<file path="src/rtl/usb_host_txn_engine_pkg.sv">
// USBPkg: shared definitions for the USB host transaction engine.
//   - PID constants used on the tx/rx packet interface
//   - txn_state_e: engine sequencing states
//   - request/response and tx/rx packet header structs
//   - hs_pid(): handshake PID selection (ACK or NAK)
package USBPkg;

   localparam logic [3:0] PID_OUT   = 4'b0001;
   localparam logic [3:0] PID_IN    = 4'b1001;
   localparam logic [3:0] PID_DATA0 = 4'b0011;
   localparam logic [3:0] PID_ACK   = 4'b0010;
   localparam logic [3:0] PID_NAK   = 4'b1010;

   typedef enum logic [3:0] {
      IDLE,
      A_TOK,
      A_DAT,
      A_WAIT,
      D_TOK,
      D_DAT,
      D_WAIT,
      R_HS,
      DONE
   } txn_state_e;

   // Latched request fields (payload is kept separately since its width is parameterised).
   typedef struct packed {
      logic        write;
      logic [15:0] mempage;
   } txn_req_t;

   // Completion status carried with rsp_valid.
   typedef struct packed {
      logic success;
   } txn_rsp_t;

   // Header of a packet offered to the packet layer.
   typedef struct packed {
      logic [3:0] pid;
      logic [6:0] addr;
      logic [3:0] endp;
   } tx_hdr_t;

   // Header of a packet strobed in from the packet layer.
   typedef struct packed {
      logic       valid;
      logic [3:0] pid;
      logic       crc_ok;
   } rx_hdr_t;

   function automatic logic [3:0] hs_pid(input logic ack);
      return ack ? PID_ACK : PID_NAK;
   endfunction

endpackage

</file>
<file path="src/rtl/usb_host_txn_engine_rsp_timer.sv">
// usb_rsp_timer: response timeout down-counter.
//   clock, reset : sole clock, synchronous active-high reset
//   clear        : force the counter to zero
//   load         : reload so that expired rises after TIMEOUT_CYCLES enabled cycles
//   enable       : count down (saturates at zero)
//   expired      : counter has reached zero
module usb_rsp_timer #(
   parameter int unsigned  TIMEOUT_CYCLES = 255,
   localparam int unsigned CNT_W          = $clog2(TIMEOUT_CYCLES)
) (
   input  logic clock,
   input  logic reset,
   input  logic clear,
   input  logic load,
   input  logic enable,
   output logic expired
);

   logic [CNT_W-1:0] cnt_q, cnt_d;

   // Loading TIMEOUT_CYCLES-1 makes expired visible during the
   // TIMEOUT_CYCLES-th enabled cycle after the load.
   always_comb begin
      cnt_d = cnt_q;
      if (clear) begin
         cnt_d = '0;
      end else if (load) begin
         cnt_d = CNT_W'(TIMEOUT_CYCLES - 1);
      end else if (enable && (cnt_q != '0)) begin
         cnt_d = cnt_q - CNT_W'(1);
      end
   end

   always_ff @(posedge clock) begin
      if (reset) begin
         cnt_q <= '0;
      end else begin
         cnt_q <= cnt_d;
      end
   end

   assign expired = (cnt_q == '0);

endmodule

</file>
<file path="src/rtl/usb_host_txn_engine.sv">
// usb_host_txn_engine: host-side USB transaction sequencer.
// Accepts page READ/WRITE requests (req_*), issues the token/data/handshake
// packet sequence to the packet layer (tx_*), consumes device packets (rx_*),
// retries NAK / bad-CRC / timeout up to MAX_RETRY times per phase and returns
// one status response per request (rsp_*).
//   clock, reset          : sole clock, synchronous active-high reset
//   req_valid/ready/write/mempage/wdata : request handshake and fields
//   rsp_valid/success/rdata             : one-cycle completion and status
//   tx_valid/ready/pid/addr/endp/len/payload : packet to packet layer
//   rx_valid/pid/payload/crc_ok         : received packet strobe
// Optional: `define USB_HOST_TXN_STATS_EN adds stat_retries / stat_failures.
module usb_host_txn_engine
   import USBPkg::*;
#(
   parameter int unsigned  DATA_BYTES     = 8,
   parameter logic [6:0]   DEV_ADDR       = 7'd5,
   parameter logic [3:0]   ENDP_OUT       = 4'd4,
   parameter logic [3:0]   ENDP_IN        = 4'd8,
   parameter int unsigned  MAX_RETRY      = 8,
   parameter int unsigned  TIMEOUT_CYCLES = 255,
   localparam int unsigned W              = 8 * DATA_BYTES,
   localparam int unsigned LEN_W          = $clog2(DATA_BYTES + 1)
) (
   input  logic             clock,
   input  logic             reset,
   input  logic             req_valid,
   output logic             req_ready,
   input  logic             req_write,
   input  logic [15:0]      req_mempage,
   input  logic [W-1:0]     req_wdata,
   output logic             rsp_valid,
   output logic             rsp_success,
   output logic [W-1:0]     rsp_rdata,
   output logic             tx_valid,
   input  logic             tx_ready,
   output logic [3:0]       tx_pid,
   output logic [6:0]       tx_addr,
   output logic [3:0]       tx_endp,
   output logic [LEN_W-1:0] tx_len,
   output logic [W-1:0]     tx_payload,
   input  logic             rx_valid,
   input  logic [3:0]       rx_pid,
   input  logic [W-1:0]     rx_payload,
   input  logic             rx_crc_ok
`ifdef USB_HOST_TXN_STATS_EN
   ,
   output logic [15:0]      stat_retries,
   output logic [15:0]      stat_failures
`endif
);

   localparam logic [7:0] RETRY_LIMIT = 8'(MAX_RETRY);

   txn_state_e   state_q, state_d;
   txn_req_t     req_q, req_d;
   txn_rsp_t     rsp_q, rsp_d;
   logic [W-1:0] wdata_q, wdata_d;
   logic [W-1:0] rdata_q, rdata_d;
   logic [7:0]   attempt_q, attempt_d;
   logic         hs_ack_q, hs_ack_d;

   logic         fail_attempt;
   logic         give_up;
   logic         timer_load;
   logic         timer_enable;
   logic         timer_clear;
   logic         timer_expired;
   tx_hdr_t      tx_hdr;
   rx_hdr_t      rx;

   assign rx = {rx_valid, rx_pid, rx_crc_ok};

   usb_rsp_timer #(
      .TIMEOUT_CYCLES(TIMEOUT_CYCLES)
   ) u_rsp_timer (
      .clock  (clock),
      .reset  (reset),
      .clear  (timer_clear),
      .load   (timer_load),
      .enable (timer_enable),
      .expired(timer_expired)
   );

   assign timer_enable = (state_q == A_WAIT) || (state_q == D_WAIT);
   assign timer_clear  = (state_q == IDLE);

   always_comb begin
      state_d      = state_q;
      req_d        = req_q;
      rsp_d        = rsp_q;
      wdata_d      = wdata_q;
      rdata_d      = rdata_q;
      attempt_d    = attempt_q;
      hs_ack_d     = hs_ack_q;
      fail_attempt = 1'b0;
      give_up      = 1'b0;
      timer_load   = 1'b0;
      tx_valid     = 1'b0;
      tx_hdr       = '0;
      tx_len       = '0;
      tx_payload   = '0;

      case (state_q)
         IDLE: begin
            if (req_valid) begin
               req_d     = '{write: req_write, mempage: req_mempage};
               wdata_d   = req_wdata;
               attempt_d = '0;
               state_d   = A_TOK;
            end
         end

         A_TOK: begin
            tx_valid = 1'b1;
            tx_hdr   = '{pid: PID_OUT, addr: DEV_ADDR, endp: ENDP_OUT};
            if (tx_ready) state_d = A_DAT;
         end

         A_DAT: begin
            tx_valid    = 1'b1;
            tx_hdr.pid  = PID_DATA0;
            tx_len      = LEN_W'(2);
            tx_payload  = W'(req_q.mempage);
            if (tx_ready) begin
               timer_load = 1'b1;
               state_d    = A_WAIT;
            end
         end

         A_WAIT: begin
            if (rx.valid) begin
               if (rx.pid == PID_ACK) begin
                  attempt_d = '0;
                  state_d   = D_TOK;
               end else begin
                  fail_attempt = 1'b1;
               end
            end else if (timer_expired) begin
               fail_attempt = 1'b1;
            end
         end

         D_TOK: begin
            tx_valid = 1'b1;
            tx_hdr   = '{pid:  req_q.write ? PID_OUT : PID_IN,
                         addr: DEV_ADDR,
                         endp: req_q.write ? ENDP_OUT : ENDP_IN};
            if (tx_ready) begin
               if (req_q.write) begin
                  state_d = D_DAT;
               end else begin
                  timer_load = 1'b1;
                  state_d    = D_WAIT;
               end
            end
         end

         D_DAT: begin
            tx_valid   = 1'b1;
            tx_hdr.pid = PID_DATA0;
            tx_len     = LEN_W'(DATA_BYTES);
            tx_payload = wdata_q;
            if (tx_ready) begin
               timer_load = 1'b1;
               state_d    = D_WAIT;
            end
         end

         D_WAIT: begin
            if (rx.valid) begin
               if (req_q.write && (rx.pid == PID_ACK)) begin
                  rsp_d.success = 1'b1;
                  state_d       = DONE;
               end else if (!req_q.write && (rx.pid == PID_DATA0)) begin
                  // A corrupt DATA0 is answered with NAK first; the failed
                  // attempt is counted once that handshake is accepted.
                  hs_ack_d = rx.crc_ok;
                  if (rx.crc_ok) rdata_d = rx_payload;
                  state_d = R_HS;
               end else begin
                  fail_attempt = 1'b1;
               end
            end else if (timer_expired) begin
               fail_attempt = 1'b1;
            end
         end

         R_HS: begin
            tx_valid   = 1'b1;
            tx_hdr.pid = hs_pid(hs_ack_q);
            if (tx_ready) begin
               if (hs_ack_q) begin
                  rsp_d.success = 1'b1;
                  state_d       = DONE;
               end else begin
                  fail_attempt = 1'b1;
               end
            end
         end

         DONE: begin
            state_d = IDLE;
         end

         default: begin
            state_d = IDLE;
         end
      endcase

      // Retry restarts the token of whichever phase failed; R_HS belongs to
      // the data phase.
      if (fail_attempt) begin
         if (attempt_q < RETRY_LIMIT) begin
            attempt_d = attempt_q + 8'd1;
            state_d   = (state_q == A_WAIT) ? A_TOK : D_TOK;
         end else begin
            give_up       = 1'b1;
            rsp_d.success = 1'b0;
            state_d       = DONE;
         end
      end
   end

   always_ff @(posedge clock) begin
      if (reset) begin
         state_q   <= IDLE;
         req_q     <= '0;
         rsp_q     <= '0;
         wdata_q   <= '0;
         rdata_q   <= '0;
         attempt_q <= '0;
         hs_ack_q  <= 1'b0;
      end else begin
         state_q   <= state_d;
         req_q     <= req_d;
         rsp_q     <= rsp_d;
         wdata_q   <= wdata_d;
         rdata_q   <= rdata_d;
         attempt_q <= attempt_d;
         hs_ack_q  <= hs_ack_d;
      end
   end

   assign req_ready   = (state_q == IDLE);
   assign rsp_valid   = (state_q == DONE);
   assign rsp_success = rsp_q.success;
   assign rsp_rdata   = rdata_q;
   assign tx_pid      = tx_hdr.pid;
   assign tx_addr     = tx_hdr.addr;
   assign tx_endp     = tx_hdr.endp;

`ifdef USB_HOST_TXN_STATS_EN
   logic [15:0] retries_q, retries_d;
   logic [15:0] failures_q, failures_d;

   always_comb begin
      retries_d  = retries_q;
      failures_d = failures_q;
      if (fail_attempt && (retries_q != '1)) retries_d = retries_q + 16'd1;
      if (give_up && (failures_q != '1)) failures_d = failures_q + 16'd1;
   end

   always_ff @(posedge clock) begin
      if (reset) begin
         retries_q  <= '0;
         failures_q <= '0;
      end else begin
         retries_q  <= retries_d;
         failures_q <= failures_d;
      end
   end

   assign stat_retries  = retries_q;
   assign stat_failures = failures_q;
`endif

endmodule
</file>
<file path="config.mk">
export PLATFORM = asap7
export DESIGN_NAME = usb_host_txn_engine
export DESIGN_NICKNAME = d
export VERILOG_FILES = /design/src/rtl/usb_host_txn_engine_pkg.sv /design/src/rtl/usb_host_txn_engine_rsp_timer.sv /design/src/rtl/usb_host_txn_engine.sv
export SDC_FILE = /design/constraint.sdc
export NUM_CORES = 1
export LEC_CHECK = 0
export CAP_MARGIN = 20
export CORE_ASPECT_RATIO = 1.25
export CORE_MARGIN = 2.5
export CORE_UTILIZATION = 61
export CORNER = WC
export CTS_CLUSTER_SIZE = 8
export DETAILED_ROUTE_END_ITERATION = 10
export DONT_BUFFER_PORTS = 1
export GPL_TIMING_DRIVEN = 0
export PLACE_DENSITY = 0.88
export RECOVER_POWER = 100
export SYNTH_ARGS = -nofsm -noshare
export SYNTH_HDL_FRONTEND = slang
export SYNTH_SLANG_ARGS = --single-unit
</file>
<file path="constraint.sdc">
# times in ps, capacitances in fF
create_clock -name clock -period 610 [get_ports clock]
set_input_delay 61 -clock clock [delete_from_list [all_inputs] [get_ports clock]]
set_output_delay 61 -clock clock [all_outputs]
set_load 0.5 [all_outputs]
</file>
==> results of run 1 <==
==> worst max-delay path: cells and delay by family, from the launching register on <==
| kind | cells | cell delay, ps |
|---|---|---|
| flops | 1 | 101 |
| buf+inv | 3 | 192 |
| simple gates | 2 | 66 |
| compound gates | 1 | 40 |
==> worst min-delay path by stage <==
| stage | from | endpoint | slack (ps) | cells past startpoint |
|---|---|---|---|---|
| 3_3_place_gp | attempt_q[4] | attempt_q[4] | 79 | 1 |
| 6_report | rx_valid | rsp_success | 8 | 3 |
| 3_5_place_dp | attempt_q[5] | attempt_q[5] | 79 | 1 |
| 5_1_grt | req_mempage[9] | req_q[9] | 1 | 3 |
| 2_1_floorplan | attempt_q[4] | attempt_q[4] | 76 | 1 |
| 4_1_cts | rx_valid | rsp_success | 2 | 3 |
==> layout by cell type, fill, tap and decap left out, types with 6 or more instances in the layout <==
master	count
AND4x1_ASAP7_75t_R	8
OR2x2_ASAP7_75t_R	6
OA211x2_ASAP7_75t_R	150
OR3x1_ASAP7_75t_R	7
INVx1_ASAP7_75t_R	83
OR4x1_ASAP7_75t_R	6
BUFx3_ASAP7_75t_R	6
DFFHQNx1_ASAP7_75t_R	167
XNOR2x2_ASAP7_75t_R	7
AND3x1_ASAP7_75t_R	14
BUFx2_ASAP7_75t_R	374
NAND2x1_ASAP7_75t_R	90
TIELOx1_ASAP7_75t_R	10
OAI22x1_ASAP7_75t_R	17
NOR2x1_ASAP7_75t_R	64
AND2x2_ASAP7_75t_R	7
BUFx10_ASAP7_75t_R	17
AO21x1_ASAP7_75t_R	72
OA21x2_ASAP7_75t_R	10
==> area by class of cell <==
cell class                 instances  area [µm²]
timing repair buffer             152        11.1
sequential                       167        48.7
inverter                          84        3.69
multi-input combinational        484        49.8
fill                             804        50.5
tap                              114        3.32
tie                               10       0.437
clock inverter                     6        1.46
clock buffer                      25        5.95
buffer                           230        17.1
==> per-layer routing <==
metal / vias to the layer above / share of wire, %
M7: - / 0
M6: 2 / 0
M5: 2 / 9.1
M4: 230 / 15
M3: 873 / 47
M2: 4883 / 29
M1: 3460 / -
==> power by group <==
| group | total, µW | internal (µW) | switching, µW | leakage [µW] |
|---|---|---|---|---|
| logic | 298 | 154 | 143 | 1.35 |
| registers | 361 | 326 | 34.3 | 0.442 |
| clock network | 271 | 169 | 102 | 0.137 |
==> cells in the mapped netlist <==
master                instances  share of area, %
OA33x2_ASAP7_75t_R            1              0.12
OR5x1_ASAP7_75t_R             2              0.20
AO221x1_ASAP7_75t_R           1              0.12
OR4x1_ASAP7_75t_R             6              0.51
OR2x2_ASAP7_75t_R             6              0.44
AND5x1_ASAP7_75t_R            2              0.20
AND3x1_ASAP7_75t_R           14               1.0
NOR2x1_ASAP7_75t_R           64               4.7
AO32x1_ASAP7_75t_R            2              0.20
OR3x1_ASAP7_75t_R             7              0.51
AND2x4_ASAP7_75t_R            1              0.12
AO22x2_ASAP7_75t_R            1              0.12
AO22x1_ASAP7_75t_R            2              0.22
DFFHQNx1_ASAP7_75t_R        167                41
AO222x2_ASAP7_75t_R           1              0.15
AND4x2_ASAP7_75t_R            1             0.098
AND4x1_ASAP7_75t_R            8              0.68
OAI21x1_ASAP7_75t_R           4              0.39
OA21x2_ASAP7_75t_R           10              0.85
OA211x2_ASAP7_75t_R         150                15
AOI211x1_ASAP7_75t_R          4              0.59
OAI22x1_ASAP7_75t_R          17               2.1
INVx1_ASAP7_75t_R            83               3.0
NAND2x1_ASAP7_75t_R          89               6.5
AOI21x1_ASAP7_75t_R           3              0.29
XOR2x2_ASAP7_75t_R            1              0.13
BUFx2_ASAP7_75t_R           220                13
AND2x2_ASAP7_75t_R            7              0.51
AO21x1_ASAP7_75t_R           72               5.3
TIELOx1_ASAP7_75t_R           1             0.037
NAND2x2_ASAP7_75t_R           1              0.12
INVx2_ASAP7_75t_R             1             0.049
BUFx6f_ASAP7_75t_R            4              0.49
BUFx3_ASAP7_75t_R             6              0.44
XNOR2x2_ASAP7_75t_R           7              0.94
==> flip-flops by register name, indices dropped and copies added, names as in the netlist <==
signal / flops
hs_ack_q: 1
rsp_rdata: 64
u_rsp_timer.cnt_q: 8
rsp_success: 1
req_q: 17
attempt_q: 8
wdata_q: 64
state_q: 4
==> stage by stage <==
step / worst slack, ps / hold WS [ps] / cell area [µm²] / std cells / power [µW]
after floorplan: 164 / 76.3 / 120 / 975 / 617
after global placement: 124 / 79.0 / 123 / 1089 / 646
after detailed placement: 122 / 79.3 / 123 / 1089 / 649
after CTS: 0.240 / 2.15 / 142 / 1270 / 929
after global routing: 6.09 / 1.45 / 142 / 1272 / 953
final: 19.4 / 7.73 / 142 / 1272 / 930
==> logic make-up after synthesis <==
family                 after synthesis  share of synthesized area, %
buffers and inverters              314                          17.4
AO/OA/AOI/OAI                      268                          25.0
AND/OR/NAND/NOR                    208                          15.6
flip-flops                         167                          40.8
XOR/XNOR                             8                          1.07
other                                1                        0.0366
==> repair_timing <==
item,CTS,global route
setup buffers,0,2
resized for setup,1,4
hold buffers,150,0
hold endpoints to repair,157,0
setup endpoints to repair,9,48
cloned,0,0
==> results.yml, run 1 <==
status:
  run_status: "complete, no violations"
yosys:
  avgSynthCellArea_um2: 0.124
  yosys_warnings: 1
  synth.distinct_cells: 35
  mappedNetlistArea_um2: 119
  ys_seq_elements: 167
  postSynthCellCount: 966
  sequential_fraction_of_the_synthesis_area_pct: 40.8
grt:
  most_crowded_layer_after_global_routing: "M3"
  grt_first_pass_wirelength_um: 4950
  global_route.overflow_total: 0
  grt_use_total_pct: 10.8
  global_route_m4_usage_pct: 5.77
  grt.m3_usage_pct: 21.5
  vias_in_the_first_global_route: 8757
  grt_start_max_net_pins: 17
  grt.m2_usage_pct: 19.8
clock_tree:
  worst_setup_hold_path_clk_slew_ps: 26
  clock_tree.buffer_depth: 2
  clkSinkCount: 167
  clock_latency_ps: 127
  tritoncts.num_buffers: 17
  cts.root.buffer_cell: "BUFx4_ASAP7_75t_R"
  tritoncts: "done"
  cts.htree.levels: 4
setup_path:
  cpPeakStageDelay_ps: 101
  r2r_cells: 9
  cp.arrival_ps: 530
  cp_common_cell: "BUFx2_ASAP7_75t_R"
  worst-r2r-setup-slack_ps: 79
  startpoint_type: "flop"
  timing.critical_path.fanout_max: 10
  timing.critical_path.from: "state_q[3]"
  reg2reg_to: "rsp_rdata[21]"
  r2r-start: "state_q[1]"
  worstSetupEndpoint: "tx_payload[12]"
  critical_path.cell_chain: "BUFx6f > NAND2x1 > OR3x1 > BUFx2 > BUFx2 > OAI22x1"
  worst_path_max_delay_cell: "DFFHQNx1_ASAP7_75t_R"
  worstPathRequired_ps: 549
  timing.setup.critical_path_class: "reg2out"
  timing.critical_path.to_type: "output port"
final_layout:
  drive_gt1_share_pct: 51.8
  nNetsFinal: 1301
  insertedDiodeCount: 0
  final_core_utilization_pct: 73.7
  layout-area-overhead-vs-synth_pct: 18.5
floorplan:
  dieWidth_um: 17.5
  number_of_top_level_pins: 306
  core_region_area_um2: 192
  fp-row-count: 57
  chipHeight_um: 20.6
  start_util_pct: 62.2
  die_area_um2: 362
routing:
  drt_wl_total_um: 3390
  m4RoutedLength_um: 514
  post_drt_via_cell_ratio: 7.43
  drt_pass1_iterations: 4
  drt.antenna.violating_nets: 0
  via_count: 9450
  drt_iter0_markers: 268
  mean_routed_wirelength_per_cell_um: 2.66
  detail_route.wirelength.m2_um: 973
  wl_m3_um: 1590
  drc_violations: 0
sta:
  finalSetupViolations: 0
  grt_setup_unrepaired: "false"
  fin_tns_setup_ps: 0
  peak_freq_mhz: 1690
  timing.final.hold_violations: 0
  maxSlewHeadroom_pct: 64.0
  finalCritPeriodShare_pct: 96.8
  max_transition_viols_final: 0
  period_minus_slack_ps: 591
  finClkSkew_ps: 10.5
  worstMarginPinSlew_ps: 115
run:
  cap_violations: 0
hold_path:
  hold_class: "in2reg"
placed_design:
  detailed_place_hpwl_um: 2500
  globalplace.congestion: 0.561
  port-buffer-count: 0
pwr:
  total_leakage_power_uw: 1.92
  vdd_ir_drop_max_mv: 3.37
  cellPowerDensity_mw_per_mm2: 6570
Power figures use the tool's default switching activity.
==> run 2, diff against run 1 <==
--- a/config.mk
+++ b/config.mk
@@ -8,13 +8,13 @@
 export CAP_MARGIN = 20
 export CORE_ASPECT_RATIO = 1.25
 export CORE_MARGIN = 2.5
-export CORE_UTILIZATION = 61
+export CORE_UTILIZATION = 60
 export CORNER = WC
 export CTS_CLUSTER_SIZE = 8
 export DETAILED_ROUTE_END_ITERATION = 10
 export DONT_BUFFER_PORTS = 1
 export GPL_TIMING_DRIVEN = 0
-export PLACE_DENSITY = 0.88
+export PLACE_DENSITY = 0.87
 export RECOVER_POWER = 100
 export SYNTH_ARGS = -nofsm -noshare
 export SYNTH_HDL_FRONTEND = slang
==> constraint.sdc (replaced) <==
# times in ps, capacitances in fF
create_clock -name clock -period 545 [get_ports clock]
set_input_delay 54.5 -clock clock [delete_from_list [all_inputs] [get_ports clock]]
set_output_delay 54.5 -clock clock [all_outputs]
set_load 0.5 [all_outputs]
==> run 2 against run 1 <==
Against the previous run: critical path type is now reg2reg; global-route usage decreased by 0.20 points; utilization up 2.8 points; largest power group unchanged; via count up 6.5%.
==> results.yml, run 2 (synthesis results as in run 1) <==
pwr:
  vdd_ir_drop_max_mv: 3.22
  power.internal_uw: 695
  p_clk_share_pct: 25.4
  sequential_share_of_power_pct: 39.8
  cellPowerDensity_mw_per_mm2: 6860
  total_leakage_power_uw: 2.01
  p_comb_share_pct: 34.8
  p_sw_uw: 316
  switching_share_pct: 31.2
grt:
  vias_in_the_first_global_route: 8607
  grt_start_max_net_pins: 17
  global_route.overflow_total: 0
  grt_first_pass_wirelength_um: 4830
  grt_use_total_pct: 10.6
sta:
  maxSlewHeadroom_pct: 70.1
  peak_freq_mhz: 1890
  worstMarginPinSlew_ps: 95.6
  final.hold.worst_slack_ps: 7.11
  fin_tns_setup_ps: 0
  setup_slack_ps: 14.8
  finalCritPeriodShare_pct: 97.3
  finClkSkew_ps: 8.73
  period_minus_slack_ps: 530
  finalSetupViolations: 0
  max_transition_viols_final: 0
  grt_setup_unrepaired: "false"
  timing.final.hold_violations: 0
setup_path:
  startpoint_type: "flop"
  worstPathRequired_ps: 647
  cp.arrival_ps: 633
  timing.setup.critical_path_class: "reg2reg"
  timing.critical_path.fanout_max: 10
  timing.critical_path.to_type: "flop"
final_layout:
  layout-area-overhead-vs-synth_pct: 23.5
  final_common_cell: "BUFx2_ASAP7_75t_R"
  insertedDiodeCount: 0
  post_layout_nonfiller_instances: 1377
  nNetsFinal: 1407
  layout.cells.most_common_list: "477 x BUFx2_ASAP7_75t_R, 167 x DFFHQNx1_ASAP7_75t_R, 150 x OA211x2_ASAP7_75t_R"
  drive_gt1_share_pct: 56.0
routing:
  drt_wl_total_um: 3640
  post_drt_via_cell_ratio: 7.31
  drt.antenna.violating_nets: 0
  drt_pass1_iterations: 4
  drc_violations: 0
  mean_routed_wirelength_per_cell_um: 2.64
  drt_iter0_markers: 226
  via_count: 10100
placed_design:
  port-buffer-count: 0
  globalplace.congestion: 0.555
  dp.cells: 1089
  place_ws_ps: 48.1
  detailed_place_hpwl_um: 2510
clock_tree:
  clock_tree.buffer_depth: 2
  clkSinkCount: 167
  tritoncts: "done"
  worst_setup_hold_path_clk_slew_ps: 26
  tritoncts.num_buffers: 17
  cts.htree.levels: 4
  clock_latency_ps: 124
  cts.root.buffer_cell: "BUFx4_ASAP7_75t_R"
floorplan:
  die_area_um2: 366
  fp-row-count: 57
  dieWidth_um: 17.6
  chipHeight_um: 20.8
  core_region_area_um2: 193
  number_of_top_level_pins: 306
  start_util_pct: 61.9
hold_path:
  hold_class: "in2reg"
status:
  run_status: "complete, no violations"
run:
  cap_violations: 0
-- run 2: worst paths after layout --
check                 from  slack (ps)  cells past startpoint            end
max             state_q[1]          15                      9  rsp_rdata[35]
min          req_wdata[45]           7                      3    wdata_q[45]
max reg2reg     state_q[1]          15                      9  rsp_rdata[35]
min reg2reg   attempt_q[4]          81                      1   attempt_q[4]
-- run 2: power by group through the flow --
stage | clock network (µW) | registers, µW | logic (µW)
after global routing | 266 | 405 | 368
after floorplan | 0 | 409 | 281
after CTS | 258 | 401 | 337
after detailed placement | 0 | 413 | 314
final | 257 | 403 | 353
after global placement | 0 | 412 | 311
-- run 2: layout make-up --
class,instances,area (µm²)
multi-input combinational,484,49.9
sequential,167,48.7
clock inverter,7,0.685
inverter,84,3.70
tie,10,0.437
tap,114,3.32
fill,818,45.3
clock buffer,23,4.71
timing repair buffer,258,18.8
buffer,230,17.3
-- run 2: repair_timing --
item / in CTS / in global routing
setup endpoints to repair: 52 / 51
endpoints found under the hold margin: 164 / 105
cloned: 0 / 1
hold buffers: 152 / 96
setup buffers: 4 / 5
resized for setup: 14 / 2
pin swaps: 0 / 1
-- run 2: routing by layer --
| layer | vias up | GRT usage [%] | wire length [µm] |
|---|---|---|---|
| M7 | - | 0 | 0 |
| M6 | 6 | 0 | 0 |
| M5 | 6 | 6.11 | 363 |
| M4 | 272 | 5.83 | 533 |
| M3 | 965 | 20.6 | 1730 |
| M2 | 5146 | 19.7 | 1000 |
| M1 | 3671 | - | - |
-- run 2: worst max-delay path, stage by stage, from the launching register on --
cell	delay, ps
DFFHQNx1_ASAP7_75t_R	87
BUFx2_ASAP7_75t_R	45
NOR2x1_ASAP7_75t_R	29
AND3x1_ASAP7_75t_R	61
AND3x1_ASAP7_75t_R	64
BUFx3_ASAP7_75t_R	52
BUFx2_ASAP7_75t_R	58
AO21x1_ASAP7_75t_R	40
OA211x2_ASAP7_75t_R	43
BUFx2_ASAP7_75t_R	28
-- run 2: metrics by stage --
step / total power [µW] / area [µm²] / utilization [%]
finish: 1010 / 148 / 76.5
global route: 1040 / 148 / 76.5
CTS: 996 / 140 / 72.7
detailed placement: 727 / 123 / 63.9
global placement: 723 / 123 / 63.9
floorplan: 691 / 120 / -
